--- src/rtl/note_entry_if.sv ---
// Signal bundle between the note-entry front end and whoever drives the raw switches
// and consumes the clean ok/tone/note outputs.
interface note_entry_if;
    logic       ok_raw;
    logic       tone_sw;
    logic [2:0] note_sw;
    logic       ok;
    logic       tone;
    logic [2:0] note;
    logic       busy;
    logic [3:0] note_count;

    modport master (
        output ok_raw, tone_sw, note_sw,
        input  ok, tone, note, busy, note_count
    );

    modport slave (
        input  ok_raw, tone_sw, note_sw,
        output ok, tone, note, busy, note_count
    );
endinterface

--- src/rtl/note_entry.sv ---
// Note-entry front end: synchronizes raw switches, debounces the confirm button and emits
// one clean ok pulse per accepted press/release, with tone/note latched ahead of the pulse.
module note_entry #(
    parameter int unsigned DB_CYCLES = 4,
    parameter int unsigned PULSE_LEN = 2
) (
    input logic         clk,
    input logic         reset,
    note_entry_if.slave bus
);

    if (DB_CYCLES < 2 || DB_CYCLES > 65535) begin : gen_bad_db_cycles
        $error("note_entry: DB_CYCLES must be within 2..65535");
    end
    if (PULSE_LEN < 1 || PULSE_LEN > 255) begin : gen_bad_pulse_len
        $error("note_entry: PULSE_LEN must be within 1..255");
    end

    localparam logic [15:0] DbLast    = 16'(DB_CYCLES - 1);
    localparam logic [7:0]  PulseLast = 8'(PULSE_LEN - 1);

    typedef enum logic [2:0] {
        StIdle,
        StPressDb,
        StHeld,
        StReleaseDb,
        StSetup,
        StPulse,
        StHold
    } state_e;

    logic       ok_meta_q, ok_s_q;
    logic       tone_meta_q, tone_s_q;
    logic [2:0] note_meta_q, note_s_q;

    always_ff @(posedge clk or posedge reset) begin
        if (reset) begin
            ok_meta_q   <= 1'b0;
            ok_s_q      <= 1'b0;
            tone_meta_q <= 1'b0;
            tone_s_q    <= 1'b0;
            note_meta_q <= 3'b000;
            note_s_q    <= 3'b000;
        end else begin
            ok_meta_q   <= bus.ok_raw;
            ok_s_q      <= ok_meta_q;
            tone_meta_q <= bus.tone_sw;
            tone_s_q    <= tone_meta_q;
            note_meta_q <= bus.note_sw;
            note_s_q    <= note_meta_q;
        end
    end

    state_e      state_q;
    logic [15:0] db_cnt_q;
    logic [7:0]  pulse_cnt_q;
    logic        ok_q;
    logic        busy_q;
    logic        tone_q;
    logic [2:0]  note_q;
    logic [3:0]  count_q;

    logic [15:0] db_cnt_inc;
    assign db_cnt_inc = db_cnt_q + 16'd1;

    // The debounce window includes the sample that entered PRESS_DB/RELEASE_DB, so the
    // incremented count is what reaches DB_CYCLES-1 on the last stable sample.
    always_ff @(posedge clk or posedge reset) begin
        if (reset) begin
            state_q     <= StIdle;
            db_cnt_q    <= 16'd0;
            pulse_cnt_q <= 8'd0;
            ok_q        <= 1'b0;
            busy_q      <= 1'b0;
            tone_q      <= 1'b0;
            note_q      <= 3'b000;
            count_q     <= 4'd0;
        end else begin
            unique case (state_q)
                StIdle: begin
                    if (ok_s_q) begin
                        state_q  <= StPressDb;
                        db_cnt_q <= 16'd0;
                        busy_q   <= 1'b1;
                    end
                end
                StPressDb: begin
                    if (!ok_s_q) begin
                        state_q <= StIdle;
                        busy_q  <= 1'b0;
                    end else begin
                        db_cnt_q <= db_cnt_inc;
                        if (db_cnt_inc == DbLast) begin
                            state_q <= StHeld;
                        end
                    end
                end
                StHeld: begin
                    if (!ok_s_q) begin
                        state_q  <= StReleaseDb;
                        db_cnt_q <= 16'd0;
                    end
                end
                StReleaseDb: begin
                    if (ok_s_q) begin
                        state_q <= StHeld;
                    end else begin
                        db_cnt_q <= db_cnt_inc;
                        if (db_cnt_inc == DbLast) begin
                            tone_q  <= tone_s_q;
                            note_q  <= note_s_q;
                            state_q <= StSetup;
                        end
                    end
                end
                StSetup: begin
                    state_q     <= StPulse;
                    pulse_cnt_q <= 8'd0;
                    ok_q        <= 1'b1;
                end
                StPulse: begin
                    if (pulse_cnt_q == PulseLast) begin
                        ok_q    <= 1'b0;
                        state_q <= StHold;
                    end else begin
                        pulse_cnt_q <= pulse_cnt_q + 8'd1;
                    end
                end
                StHold: begin
                    state_q <= StIdle;
                    busy_q  <= 1'b0;
                    if (count_q != 4'd15) begin
                        count_q <= count_q + 4'd1;
                    end
                end
                default: begin
                    state_q <= StIdle;
                    busy_q  <= 1'b0;
                    ok_q    <= 1'b0;
                end
            endcase
        end
    end

    assign bus.ok         = ok_q;
    assign bus.tone       = tone_q;
    assign bus.note       = note_q;
    assign bus.busy       = busy_q;
    assign bus.note_count = count_q;

endmodule
--- src/flat_wrapper.sv ---
// flat-port wrapper written by rule: the top's interface ports become plain ports
module note_entry_flat 
#(
    parameter int unsigned DB_CYCLES = 4,
    parameter int unsigned PULSE_LEN = 2
)
  (clk, reset, bus_ok_raw, bus_tone_sw, bus_note_sw, bus_ok, bus_tone, bus_note, bus_busy, bus_note_count);
  note_entry_if bus_i ();
  input logic clk;
  input logic reset;
  input wire logic [$bits(bus_i.ok_raw)-1:0] bus_ok_raw;
  input wire logic [$bits(bus_i.tone_sw)-1:0] bus_tone_sw;
  input wire logic [$bits(bus_i.note_sw)-1:0] bus_note_sw;
  output wire logic [$bits(bus_i.ok)-1:0] bus_ok;
  output wire logic [$bits(bus_i.tone)-1:0] bus_tone;
  output wire logic [$bits(bus_i.note)-1:0] bus_note;
  output wire logic [$bits(bus_i.busy)-1:0] bus_busy;
  output wire logic [$bits(bus_i.note_count)-1:0] bus_note_count;
  assign bus_i.ok_raw = bus_ok_raw;
  assign bus_i.tone_sw = bus_tone_sw;
  assign bus_i.note_sw = bus_note_sw;
  assign bus_ok = bus_i.ok;
  assign bus_tone = bus_i.tone;
  assign bus_note = bus_i.note;
  assign bus_busy = bus_i.busy;
  assign bus_note_count = bus_i.note_count;
  note_entry #(.DB_CYCLES(DB_CYCLES), .PULSE_LEN(PULSE_LEN)) u_core (.clk(clk), .reset(reset), .bus(bus_i));
endmodule
--- config.mk ---
export PLATFORM = asap7
export DESIGN_NAME = note_entry_flat
export DESIGN_NICKNAME = d
export VERILOG_FILES = /design/src/rtl/note_entry_if.sv /design/src/rtl/note_entry.sv /design/src/flat_wrapper.sv
export SDC_FILE = /design/constraint.sdc
export NUM_CORES = 1
export LEC_CHECK = 0
export ABC_AREA = 1
export BUFFER_PORTS_ARGS = -buffer_cell BUFx2_ASAP7_75t_R
export CAP_MARGIN = 20
export CORE_MARGIN = 1
export CORE_UTILIZATION = 29
export CORNER = TC
export DETAILED_ROUTE_END_ITERATION = 10
export PLACE_DENSITY_LB_ADDON = 0.05
export SETUP_SLACK_MARGIN = 30.0
export SYNTH_ARGS = -nofsm -noshare
export SYNTH_HDL_FRONTEND = slang
export SYNTH_SLANG_ARGS = --single-unit
--- constraint.sdc ---
# times in ps, capacitances in fF
create_clock -name clk -period 300 [get_ports clk]
set_clock_uncertainty 5 [all_clocks]
set_input_delay 60 -clock clk [delete_from_list [all_inputs] [get_ports clk]]
set_output_delay 60 -clock clk [all_outputs]
set_load 3 [all_outputs]
**Yosys cells after proc, flatten, opt, wreduce, memory -nomap -nowiden**

Index checks and enable logic that the tools add are counted.

- Register bits after elaboration: 47
- Input port bits: 7
- Logic and storage cells: 70

- Add/subtract/negate cells: 3
- Eq/ne operators: 18
- Multiplexer cells: 20
- Bitwise operators: 3
- Reductions and logical operators: 12

Operator list:

| kind | count |
|---|---|
| two-way mux 16 bit | 4 |
| case mux 16 bit (4 select lines) | 1 |
| two-way mux 3 bit | 7 |
| case mux 3 bit (6 select lines) | 1 |
| adder 16 x 1 -> 16 bit, second input constant | 1 |
| == test 16 x 2 -> 1 bit, second input constant | 1 |
| case mux 8 bit (2 select lines) | 1 |
| AND reduction 5 bit | 2 |
| == test 3 bit, second input constant | 3 |
| adder 8 x 1 -> 8 bit, second input constant | 1 |
| == test 8 x 1 -> 1 bit, second input constant | 1 |
| two-way mux 8 bit | 1 |
| != test 2 bit, second input constant | 4 |
| == test 3 x 2 -> 1 bit, second input constant | 2 |
| != test 2 x 1 -> 1 bit, second input constant | 3 |
| case mux 1 bit (3 select lines) | 2 |
| AND reduction 2 bit | 3 |
| AND reduction 3 bit | 2 |
| OR reduction 5 bit | 1 |
| adder 4 x 1 -> 4 bit, second input constant | 1 |
| != test 4 bit, second input constant | 1 |
| nonzero test 4 bit | 1 |
| OR reduction 4 bit | 1 |
| == test 3 x 1 -> 1 bit, second input constant | 1 |
| 6 further kinds | 10 |

**Longest topological paths before layout**

Gate-level depths: netlist of run 1.

- Depth in word-level cells: 5
- Gate-level depth with buffers: 11

**Worst setup path after synthesis of run 1**

OpenSTA, ideal clock, no wires.

- Path kind: reg2reg
- Start: register u_core.db_cnt_q[0]
- End: register u_core.state_q[1]
- Library setup time: 27.4 ps
- Arrival: 298.4 ps
- Slack: -30.8 ps
- Cell stages (with the launch flop): 10
- Period minus slack after synthesis: 330.8 ps
- Cells stage by stage: DFFASRHQNx1 NOR2x2 NAND3x1 XNOR2x2 NAND2x1 NOR2x1 NAND2x1 OAI21x1 AND2x4 OAI21x1

- Word-level cells in the longest chain between the ends: 4
- Elaborated cells on any way between the ends: 5
- Classes of those cells: 1 x add/sub; 3 x eq/ne; 1 x reduce/logical

RTL lines:

| item | line | RTL |
|---|---|---|
| start: declaration | note_entry.sv:55 | `logic [15:0] db_cnt_q;` |
| start signal: assignment | note_entry.sv:92 | `db_cnt_q <= db_cnt_inc;` |
| start signal: assignment | note_entry.sv:108 | `db_cnt_q <= db_cnt_inc;` |
| adder 16 x 1 -> 16 bit * | note_entry.sv:64 | `assign db_cnt_inc = db_cnt_q + 16'd1;` |
| == test 16 x 2 -> 1 bit * | note_entry.sv:93, note_entry.sv:109 |  |
| != test 3 x 1 -> 1 bit (no line) / != test 3 bit (equally long branches) | -- |  |
| AND reduction 5 bit (no line) * | -- |  |
| end signal: assignment | note_entry.sv:70 | `state_q <= StIdle;` |
| end signal: assignment | note_entry.sv:94 | `state_q <= StHeld;` |
| end signal: assignment | note_entry.sv:112 | `state_q <= StSetup;` |
| end: declaration | note_entry.sv:54 | `state_e state_q;` |

Mark *: on every way between the ends. The rest lies on a longest branch, timed or not.
A chain may end at the register's enable or synchronous reset.

**Final worst setup path of run 1**

- Start: register u_core.db_cnt_q[0]
- End: register u_core.state_q[0]

The elaborated chain is that of the path after synthesis.

==> metrics.txt, run 1 <==
total power consumption of the routed design=0.642 mW; kind of start point of the critical path=flop; area growth from synthesis to layout=27.7%; M2 wire length=303 um; setup-violating endpoint count in the final report=7; synthesized area divided by synthesized cell count=0.141 sq um; final number of max-transition violations=0; count of filler cells inserted in the layout=674; CTS root buffer=BUFx4_ASAP7_75t_R; number of distinct library cells after synthesis=29; GR M4 Demand/Resource=1.41%; Max H-tree Level=2; GR Util M2=11.5%; status=finished with violations; area of the multi-input gates=18.9 sq um; part of the cycle the worst path needs=104%; list of cells traversed by the critical path=NOR2x2, NAND2x2, NOR2x2, NAND2x2, INVx2, NOR2x1, NOR3x1, NAND2x1, OAI21x1, AND2x4, AOI21x1; clock buffers created by TritonCTS=5; average wire per standard cell=1.54 um; worst slack at placement=-28.5 ps; number of clock sinks=47; startpoint-to-endpoint class of the critical path=flop to flop; relative max-transition margin=53.2%; Initial Util=29.8%; category of the worst setup path capture point=flop; cell family with the largest share of critical-path delay=simple AND/OR/NAND/NOR gates; Storage cell area=17.8 sq um; remaining antenna violation count=0; failing checks=setup timing; die height=13.6 um; TritonCTS clock tree=built; final setup margin=-12.8 ps; worst hold margin=7.50 ps; worst path arrival time=351 ps; synthesized area=38.9 sq um; wire length on M3=363 um; highest attainable clock frequency=3200 MHz; register area share after synthesis=45.8%; number of instances in the synthesized netlist=276; Post-Route WL=722 um; pwr dens=12900 nW/um^2; number of global-route vias before repair=2540; final weighted congestion of routability-driven global placement=0.520; clock period minus worst slack=313 ps; GR Overflow Total=0; M3 routing resource usage after global routing=10.6%; starting DRC count in detailed routing=55; M4 WL=29 um; buffer depth of the longest clock path=2; maximum cell stage delay along the critical path=72 ps; Total Nets Final=391; I/O Buffers=16; cell at the slowest stage of the critical path=DFFASRHQNx1_ASAP7_75t_R; crit path buf inv count=1; busiest layer in global routing=M2; via density per instance=5.44; width of the die=13.6 um; clock transition at the registers of the reported paths=29 ps; Final Hold Viols=0; Worst-Margin Slew=150 ps; overall global routing resource usage=5.29%; Site Rows=42; Ant. Diodes=0; placeable core region=130 sq um; Die Area=184 sq um; Lkg Pwr=36.3 nW; sum of net half-perimeters after detailed placement=536 um; clock latency at the later pin of the worst-skew pair=60 ps; proportion of layout cells with a drive suffix above 1=29.4%; vias post-DR=2553; largest net degree at the start of global routing=48; post-route DRC violation count=0; Yosys warning count=1; Worst VDD drop=3.29 mV; Pre-Repair DR Iteration Count=2; largest fanout of any net on the critical path=4; endpoint required time on the critical path=338 ps; Yosys reg bits=47; Top-Level Pins=17; first-pass GRT wire length=1190 um; RSZ-0062 raised after global routing=yes; Max Cap Violations=0; class of the tightest hold or removal check=primary input to flop
[layer usage]
layer  vias up  part of all wire [%]
M6           0                     0
M5           0                   3.6
M7           -                     0
M2        1428                    42
M4          20                   4.0
M3          55                    50
M1        1050                     -
[power by group]
group	total, mW	internal (mW)	switching, mW
combinational	0.324	0.136	0.187
clock	0.104	0.0359	0.0678
sequential	0.214	0.184	0.0302
[worst reg2reg max path: stages (launching register included)]
cell and delay [ps]:
DFFASRHQNx1_ASAP7_75t_R 72, NOR2x2_ASAP7_75t_R 27, NAND2x2_ASAP7_75t_R 24, NOR2x2_ASAP7_75t_R 20, NAND2x2_ASAP7_75t_R 21, INVx2_ASAP7_75t_R 11, NOR2x1_ASAP7_75t_R 17, NOR3x1_ASAP7_75t_R 21
NAND2x1_ASAP7_75t_R 18, OAI21x1_ASAP7_75t_R 20, AND2x4_ASAP7_75t_R 29, AOI21x1_ASAP7_75t_R 11
[Yosys cell counts (all sizes together)]
| cell type | instances | area share (%) |
|---|---|---|
| AO22 | 7 | 2.4 |
| AND2 | 12 | 2.8 |
| AO32 | 6 | 1.8 |
| NOR3 | 3 | 1.2 |
| INV | 58 | 6.6 |
| OA211 | 2 | 0.60 |
| AND4 | 1 | 0.26 |
| AOI21 | 11 | 3.3 |
| XOR2 | 7 | 2.9 |
| OA21 | 2 | 0.52 |
| OR4 | 2 | 0.52 |
| OR3 | 5 | 1.1 |
| OAI21 | 17 | 5.1 |
| BUF | 3 | 0.56 |
| NOR2 | 39 | 9.4 |
| DFFASRHQN | 47 | 46 |
| NAND3 | 7 | 2.9 |
| AO21 | 9 | 2.0 |
| OAI22 | 5 | 1.9 |
| NAND2 | 23 | 5.5 |
| XNOR2 | 1 | 0.41 |
| AOI211 | 2 | 0.90 |
| AND5 | 1 | 0.30 |
| TIEHI | 1 | 0.11 |
| AND3 | 5 | 1.1 |
[kinds of logic (layout without fill, tap and decap cells)]
family	Yosys count	after routing	share of synthesized area, %
other	1	47	0.112
buffers and inverters	61	124	7.12
flip-flops	47	47	45.8
AND/OR/NAND/NOR	98	98	25.2
AO/OA/AOI/OAI	61	61	18.5
XOR/XNOR	8	8	3.30
[area by class of cell]
| cell class | count | share of cell area [%] |
|---|---|---|
| tie | 47 | 4.14 |
| inverter | 58 | 5.35 |
| clock inverter | 3 | 0.969 |
| multi-input combinational | 167 | 38.0 |
| sequential | 47 | 35.9 |
| timing repair buffer | 58 | 9.72 |
| tap | 84 | 4.93 |
| clock buffer | 5 | 1.03 |
[registers in the layout (all words and copies together), names as in the netlist]
| register | cells |
|---|---|
| u_core.db_cnt_q | 16 |
| u_core.pulse_cnt_q | 8 |
| u_core.bus.note_count | 4 |
| u_core.bus.note | 3 |
| u_core.note_meta_q | 3 |
| u_core.note_s_q | 3 |
| u_core.state_q | 3 |
| u_core.bus.busy | 1 |
| u_core.bus.ok | 1 |
| u_core.bus.tone | 1 |
| u_core.ok_meta_q | 1 |
| u_core.ok_s_q | 1 |
| u_core.tone_meta_q | 1 |
| u_core.tone_s_q | 1 |
[cell usage in the layout (no fill, tap or decap)]
master	Yosys	layout
INVx1_ASAP7_75t_R	57	50
DFFASRHQNx1_ASAP7_75t_R	47	47
TIEHIx1_ASAP7_75t_R	1	47
BUFx3_ASAP7_75t_R	0	36
NOR2x1_ASAP7_75t_R	35	33
BUFx2_ASAP7_75t_R	3	21
NAND2x1_ASAP7_75t_R	21	19
OAI21x1_ASAP7_75t_R	17	17
AOI21x1_ASAP7_75t_R	11	11
AND2x2_ASAP7_75t_R	11	10
INVx2_ASAP7_75t_R	1	8
AO21x1_ASAP7_75t_R	9	8
XOR2x2_ASAP7_75t_R	7	7
AO22x1_ASAP7_75t_R	7	7
NOR2x2_ASAP7_75t_R	4	6
AO32x1_ASAP7_75t_R	6	6
OAI22x1_ASAP7_75t_R	5	5
NAND3x1_ASAP7_75t_R	7	5
OR3x1_ASAP7_75t_R	5	5
BUFx4_ASAP7_75t_R	0	5
NAND2x2_ASAP7_75t_R	2	4
NOR3x1_ASAP7_75t_R	3	3
AND3x1_ASAP7_75t_R	5	3
AND3x2_ASAP7_75t_R	0	2
NAND3x2_ASAP7_75t_R	0	2
AOI211x1_ASAP7_75t_R	2	2
OR4x1_ASAP7_75t_R	2	2
OA21x2_ASAP7_75t_R	2	2
AND2x4_ASAP7_75t_R	1	2
OA211x2_ASAP7_75t_R	2	2
AO21x2_ASAP7_75t_R	0	1
XNOR2x2_ASAP7_75t_R	1	1
AND5x1_ASAP7_75t_R	1	1
AND4x1_ASAP7_75t_R	1	1
INVx4_ASAP7_75t_R	0	1
INVx3_ASAP7_75t_R	0	1
CKINVDCx5p33_ASAP7_75t_R	0	1
BUFx6f_ASAP7_75t_R	0	1
[per-stage QoR]
stage	util (%)	setup TNS, ps	cell area [sq um]	instances
after floorplan	-	-133	41.1	322
after global placement	35.9	-177	46.8	445
after detailed placement	35.9	-186	46.8	445
after CTS	37.7	-87.7	49.2	466
after global routing	38.1	-178	49.6	469
final	38.1	-71.9	49.6	469
[path summary, 6_finish.rpt]
kind	start	to	slack, ps	depth (start not counted)
min in group asynchronous	reset	u_core.bus.note_count[1]	35	3
max in group asynchronous	reset	u_core.pulse_cnt_q[0]	218	3
setup / recovery	u_core.db_cnt_q[0]	u_core.state_q[0]	-13	11
hold reg to reg	u_core.ok_meta_q	u_core.ok_s_q	41	1
setup reg to reg	u_core.db_cnt_q[0]	u_core.state_q[0]	-13	11
hold / removal	bus_note_sw[2]	u_core.note_meta_q[2]	8	2
[repair_timing]
action | CTS | global route
setup buffers | 8 | 3
pin swaps | 14 | 5
resized for setup | 6 | 6
hold buffers | 5 | 0
hold endpoints to repair | 5 | 0
setup endpoints to repair | 10 | 19
No activity file was read; power rests on OpenSTA's default activity.
==> run 2, diff against run 1 <==
- CORE_UTILIZATION: 29 -> 55
- CTS_CLUSTER_DIAMETER: default -> 10
- REMOVE_ABC_BUFFERS: default -> 1
==> run 2 against run 1 <==
Net effect: the run still ends with setup timing unresolved; hold slack got worse by 2.9 ps; via count up 7.5%; first-iteration DRC count rose by 1.8%; worst setup slack got worse by 14 ps; non-clock buffer count rose by 7; critical path depth fell by 2.
==> metrics.txt, run 2 (synthesis results as in run 1) <==
RSZ-0062 raised after global routing=yes; area of the multi-input gates=18.9 sq um (about the same); total negative slack=-173 ps (-101 ps); kind of start point of the critical path=flop; worst hold margin=4.60 ps (-2.90 ps); Die Area=108 sq um (-41%); number of global-route vias before repair=2545 (+0.20%); Storage cell area=17.8 sq um (unchanged); Final Cell Area=49.6 sq um (-0.12%); Layout Cells excl Fill=452 (-3.6%); Worst VDD drop=4.77 mV (+45%); part of the cycle the worst path needs=109% (+4.5 points); status=finished with violations; TritonCTS clock tree=built; GR Overflow Total=0 (unchanged); Final Hold Viols=0 (unchanged); Lkg Pwr=37.6 nW (+3.5%); leading cell types in the layout, fill and taps excluded=INVx1_ASAP7_75t_R (49), DFFASRHQNx1_ASAP7_75t_R (47), TIEHIx1_ASAP7_75t_R (47), BUFx3_ASAP7_75t_R (38), NOR2x1_ASAP7_75t_R (33); total power consumption of the routed design=0.641 mW (-0.10%); clock period minus worst slack=326 ps (+13.5 ps); buffer depth of the longest clock path=2 (unchanged); category of the worst setup path capture point=flop; via density per instance=6.07 (+12%); area growth from synthesis to layout=27.5%; pwr dens=12900 nW/um^2 (about the same); largest fanout of any net on the critical path=4 (unchanged); starting DRC count in detailed routing=56 (+1.8%); proportion of layout cells with a drive suffix above 1=30.4% (+1.0 points); list of cells traversed by the critical path=NOR2x2, NAND2x2, NOR2x2, BUFx3, XOR2x2, NOR3x1, NAND3x1, OAI21x1, OAI21x1; count of filler cells inserted in the layout=340 (-50%); Total Nets Final=398 (+1.8%); clock latency at the later pin of the worst-skew pair=59 ps (about the same); clock buffers created by TritonCTS=5 (unchanged); Site Rows=30 (-29%); instance area after placement=46.2 sq um (-1.4%); most common library cell in the layout ignoring fill and taps=INVx1_ASAP7_75t_R; Worst-Margin Slew=200 ps (+50.6 ps); cell at the slowest stage of the critical path=DFFASRHQNx1_ASAP7_75t_R; number of cells after detailed placement=423 (-4.9%); Ant. Diodes=0 (unchanged); number of clock sinks=47 (unchanged); Core Util, Final=73.1% (+35 points); final setup margin=-26.3 ps (-13.5 ps); worst path arrival time=361 ps (+10 ps); startpoint-to-endpoint class of the critical path=flop to flop; largest register by flop count=u_core.db_cnt_q; class of the tightest hold or removal check=primary input to flop; endpoint required time on the critical path=335 ps (-3 ps); CTS root buffer=BUFx2_ASAP7_75t_R; placeable core region=67.8 sq um (-48%); post-route DRC violation count=0 (unchanged); Pre-Repair DR Iteration Count=3 (+1); sum of net half-perimeters after detailed placement=490 um (-8.6%); remaining antenna violation count=0 (unchanged); highest attainable clock frequency=3060 MHz (-4.1%); die height=10.4 um (-23%); average wire per standard cell=1.45 um (-5.6%); final number of max-transition violations=0 (unchanged); Initial Util=57.4% (+28 points); largest net degree at the start of global routing=48 (unchanged); vias post-DR=2744 (+7.5%); I/O Buffers=16 (unchanged); M2 wire length=248 um (-18%); Max Cap Violations=0 (unchanged); width of the die=10.4 um (-23%); setup-violating endpoint count in the final report=7 (unchanged); Top-Level Pins=17 (unchanged); first-pass GRT wire length=1110 um (-7.0%); maximum cell stage delay along the critical path=78 ps (+6 ps); final weighted congestion of routability-driven global placement=0.563 (+8.2%); Largest register FFs=16 (unchanged); Post-Route WL=657 um (-9.0%); M4 WL=41 um (+41%); overall global routing resource usage=7.77% (+2.5 points); relative max-transition margin=37.4% (-16 points); wire length on M3=352 um (-3.0%); worst slack at placement=-23.3 ps (+5.20 ps); clock transition at the registers of the reported paths=50 ps (+21 ps); Max H-tree Level=2 (unchanged); failing checks=setup timing
[run 2: repair_timing]
action	4_1_cts	5_1_grt
setup buffers	10	3
hold endpoints to repair	5	3
resized for setup	8	10
pin swaps	11	9
setup endpoints to repair	20	18
hold buffers	5	3
[run 2: power by group]
part / total, mW / switching, mW / internal [mW] / leakage (nW)
Clock: 0.0934 / 0.0688 / 0.0246 / 0.773
Combinational: 0.335 / 0.193 / 0.142 / 29.5
Sequential: 0.213 / 0.0294 / 0.183 / 7.38
[run 2: path summary, 6_finish.rpt]
path	startpoint	to	slack, ps	cells after the start
max	u_core.db_cnt_q[1]	u_core.bus.note[1]	-26	9
min	bus_tone_sw	u_core.tone_meta_q	5	2
max reg2reg	u_core.db_cnt_q[1]	u_core.bus.note[1]	-26	9
min reg2reg	u_core.ok_meta_q	u_core.ok_s_q	39	1
max in group asynchronous	reset	u_core.db_cnt_q[0]	212	2
min in group asynchronous	reset	u_core.state_q[2]	37	2
[run 2: cell type report]
class	instances	share of cell area, %
Tie cell	47	4.15
Inverter	58	5.38
Timing Repair Buffer	65	11.1
Multi-Input combinational cell	167	38.0
Clock buffer	5	0.735
Sequential cell	47	35.9
Tap cell	60	3.53
Clock inverter	3	1.12
[run 2: layer usage]
metal  vias up  track usage (%)  share of wire (%)
M1        1065                -                  -
M2        1543             17.4                 38
M3         121             16.6                 54
M4          15             1.55                6.2
M5           0             2.19                2.1
M6           0                0                  0
M7           -                0                  0
[run 2: worst max-delay path, delay by kind of cell (launching register included)]
kind | cells | cell delay (ps)
xor gates and xnor gates | 1 | 39
DFF | 1 | 78
buffers and inverters | 1 | 23
AOI/OAI and AO/OA | 2 | 28
and+or+nand+nor | 5 | 130
==> run 3, diff against run 2 <==
- CTS_BUF_LIST: default -> BUFx16f_ASAP7_75t_R
==> run 3 against run 2 <==
Net effect: the run still ends with setup timing unresolved; critical path depth grew 2; via count shrank 2.1%; sequential share of layout area grew 0.21 points; non-clock buffer count shrank 15; final area shrank 0.59%; sequential power is essentially flat; first-iteration DRC count shrank 13%; register-to-register slack gained 9 ps; power grew 15%; largest power group unchanged.
==> metrics.txt, run 3 (synthesis results as in run 1) <==
post-route DRC violation count=0 (unchanged); Initial Util=57.4% (unchanged); worst path arrival time=334 ps (-27 ps); Largest register FFs=16 (unchanged); count of filler cells inserted in the layout=340 (unchanged); kind of start point of the critical path=flop; M4 WL=42 um (+2.4%); setup-violating endpoint count in the final report=7 (unchanged); M3 routing resource usage after global routing=16.8% (+0.14 points); Worst VDD drop=5.16 mV (+8.0%); M2 wire length=244 um (-1.6%); starting DRC count in detailed routing=49 (-13%); area of the multi-input gates=18.7 sq um (-1.1%); Ant. Diodes=0 (unchanged); largest register by flop count=u_core.db_cnt_q; placeable core region=67.8 sq um (unchanged); buffer depth of the longest clock path=2 (unchanged); clock transition at the registers of the reported paths=16 ps (-35 ps); clock period minus worst slack=317 ps (-8.92 ps); failing checks=setup timing; die height=10.4 um (unchanged); Max H-tree Level=2 (unchanged); final setup margin=-17.4 ps (+8.92 ps); RSZ-0062 raised after global routing=yes; Lkg Pwr=37.3 nW (-0.78%); via density per instance=6.15 (+1.2%); TritonCTS clock tree=built; number of clock sinks=47 (unchanged); Storage cell area=17.8 sq um (unchanged); endpoint required time on the critical path=316 ps (-18 ps); GR M4 Demand/Resource=1.55% (unchanged); Post-Route WL=652 um (-0.76%); I/O Buffers=16 (unchanged); proportion of layout cells with a drive suffix above 1=26.3% (-4.1 points); status=finished with violations; pwr dens=15000 nW/um^2 (+16%); width of the die=10.4 um (unchanged); Top-Level Pins=17 (unchanged); Site Rows=30 (unchanged); GR Util M2=17.3% (-0.14 points); largest fanout of any net on the critical path=4 (unchanged); Max Cap Violations=0 (unchanged); Worst-Margin Slew=202 ps (+1.72 ps); remaining antenna violation count=0 (unchanged); most common library cell in the layout ignoring fill and taps=INVx1_ASAP7_75t_R; sum of net half-perimeters after detailed placement=490 um (unchanged); part of the cycle the worst path needs=106% (-3.0 points); Layout Cells excl Fill=437 (-3.3%); clock buffers created by TritonCTS=5 (unchanged); first-pass GRT wire length=1100 um (-0.54%); Die Area=108 sq um (unchanged); number of buffers inserted for hold repair after clock tree synthesis=0 (-5); average wire per standard cell=1.49 um (+2.6%); overall global routing resource usage=7.76% (-0.014 points); relative max-transition margin=36.8% (-0.54 points); category of the worst setup path capture point=flop; number of cells after detailed placement=423 (unchanged); wire length on M3=352 um (unchanged); clock latency at the later pin of the worst-skew pair=43 ps (-17 ps); leading cell types in the layout, fill and taps excluded=INVx1_ASAP7_75t_R (54), DFFASRHQNx1_ASAP7_75t_R (47), TIEHIx1_ASAP7_75t_R (47), NOR2x1_ASAP7_75t_R (33), BUFx3_ASAP7_75t_R (32); area growth from synthesis to layout=26.8%; final number of max-transition violations=0 (unchanged); Final Hold Viols=0 (unchanged); number of global-route vias before repair=2478 (-2.6%); GR Overflow Total=0 (unchanged); CTS root buffer=BUFx16f_ASAP7_75t_R; highest attainable clock frequency=3150 MHz (+2.8%); vias post-DR=2686 (-2.1%); largest net degree at the start of global routing=48 (unchanged); startpoint-to-endpoint class of the critical path=flop to flop; total power consumption of the routed design=0.740 mW (+15%); busiest layer in global routing=M2; final weighted congestion of routability-driven global placement=0.563 (unchanged); Total Nets Final=383 (-3.8%); class of the tightest hold or removal check=primary input to flop; Pre-Repair DR Iteration Count=2 (-1)
[run 3: final timing paths]
kind,start,end,slack [ps],depth (start not counted)
hold / removal,bus_ok_raw,u_core.ok_meta_q,13,1
setup / recovery,u_core.db_cnt_q[1],u_core.bus.note[1],-17,11
min in group asynchronous,reset,u_core.bus.busy,57,2
max in group asynchronous,reset,u_core.db_cnt_q[11],187,2
setup reg to reg,u_core.db_cnt_q[1],u_core.bus.note[1],-17,11
hold reg to reg,u_core.ok_meta_q,u_core.ok_s_q,41,1
[run 3: power breakdown]
| part | total, mW | internal [mW] | switching (mW) | leakage [nW] |
|---|---|---|---|---|
| clock network | 0.204 | 0.123 | 0.0810 | 2.99 |
| registers | 0.216 | 0.186 | 0.0299 | 7.38 |
| logic | 0.321 | 0.136 | 0.185 | 27.0 |
| total | 0.740 | 0.444 | 0.296 | 37.3 |
[run 3: final cells by class]
type                    instances  area share, %
clock buffers                   5           3.25
clock inverters                 3           1.12
inverters                      58           5.26
multi-input cells             167           37.9
flip-flops and latches         47           36.1
well taps                      60           3.55
tie cells                      47           4.17
repair buffers                 50           8.64
[run 3: repair_timing]
action	in CTS	in global routing
setup buffers	3	3
endpoints found under the setup margin	15	10
pin swaps	4	3
resized for setup	6	4
[run 3: critical path, stage by stage (launching register included)]
cell                     delay [ps]
DFFASRHQNx1_ASAP7_75t_R          67
NOR2x2_ASAP7_75t_R               27
NAND2x2_ASAP7_75t_R              26
NOR2x2_ASAP7_75t_R               22
NAND2x2_ASAP7_75t_R              18
INVx1_ASAP7_75t_R                14
AO21x2_ASAP7_75t_R               31
NAND2x1_ASAP7_75t_R              14
NOR2x1_ASAP7_75t_R               13
NAND3x1_ASAP7_75t_R              28
OAI21x1_ASAP7_75t_R              18
OAI21x1_ASAP7_75t_R              11
[run 3: layer usage]
layer | share of wire (%) | vias to the layer above
M1 | - | 1035
M2 | 37 | 1502
M3 | 54 | 131
M4 | 6.4 | 18
M5 | 2.0 | 0
M6 | 0 | 0
M7 | 0 | -
[run 3: stage by stage]
step	hold WS [ps]	setup TNS (ps)	util [%]	area [sq um]	setup WS, ps
finish	12.7	-104	72.7	49.3	-17.4
CTS	14.8	-82.2	72.0	48.8	-14.7
global route	12.9	-185	72.7	49.3	-27.6
global placement	41.8	-106	68.1	46.2	-16.4
floorplan	41.6	-156	-	40.7	-31.1
detailed placement	41.9	-148	68.1	46.2	-23.3
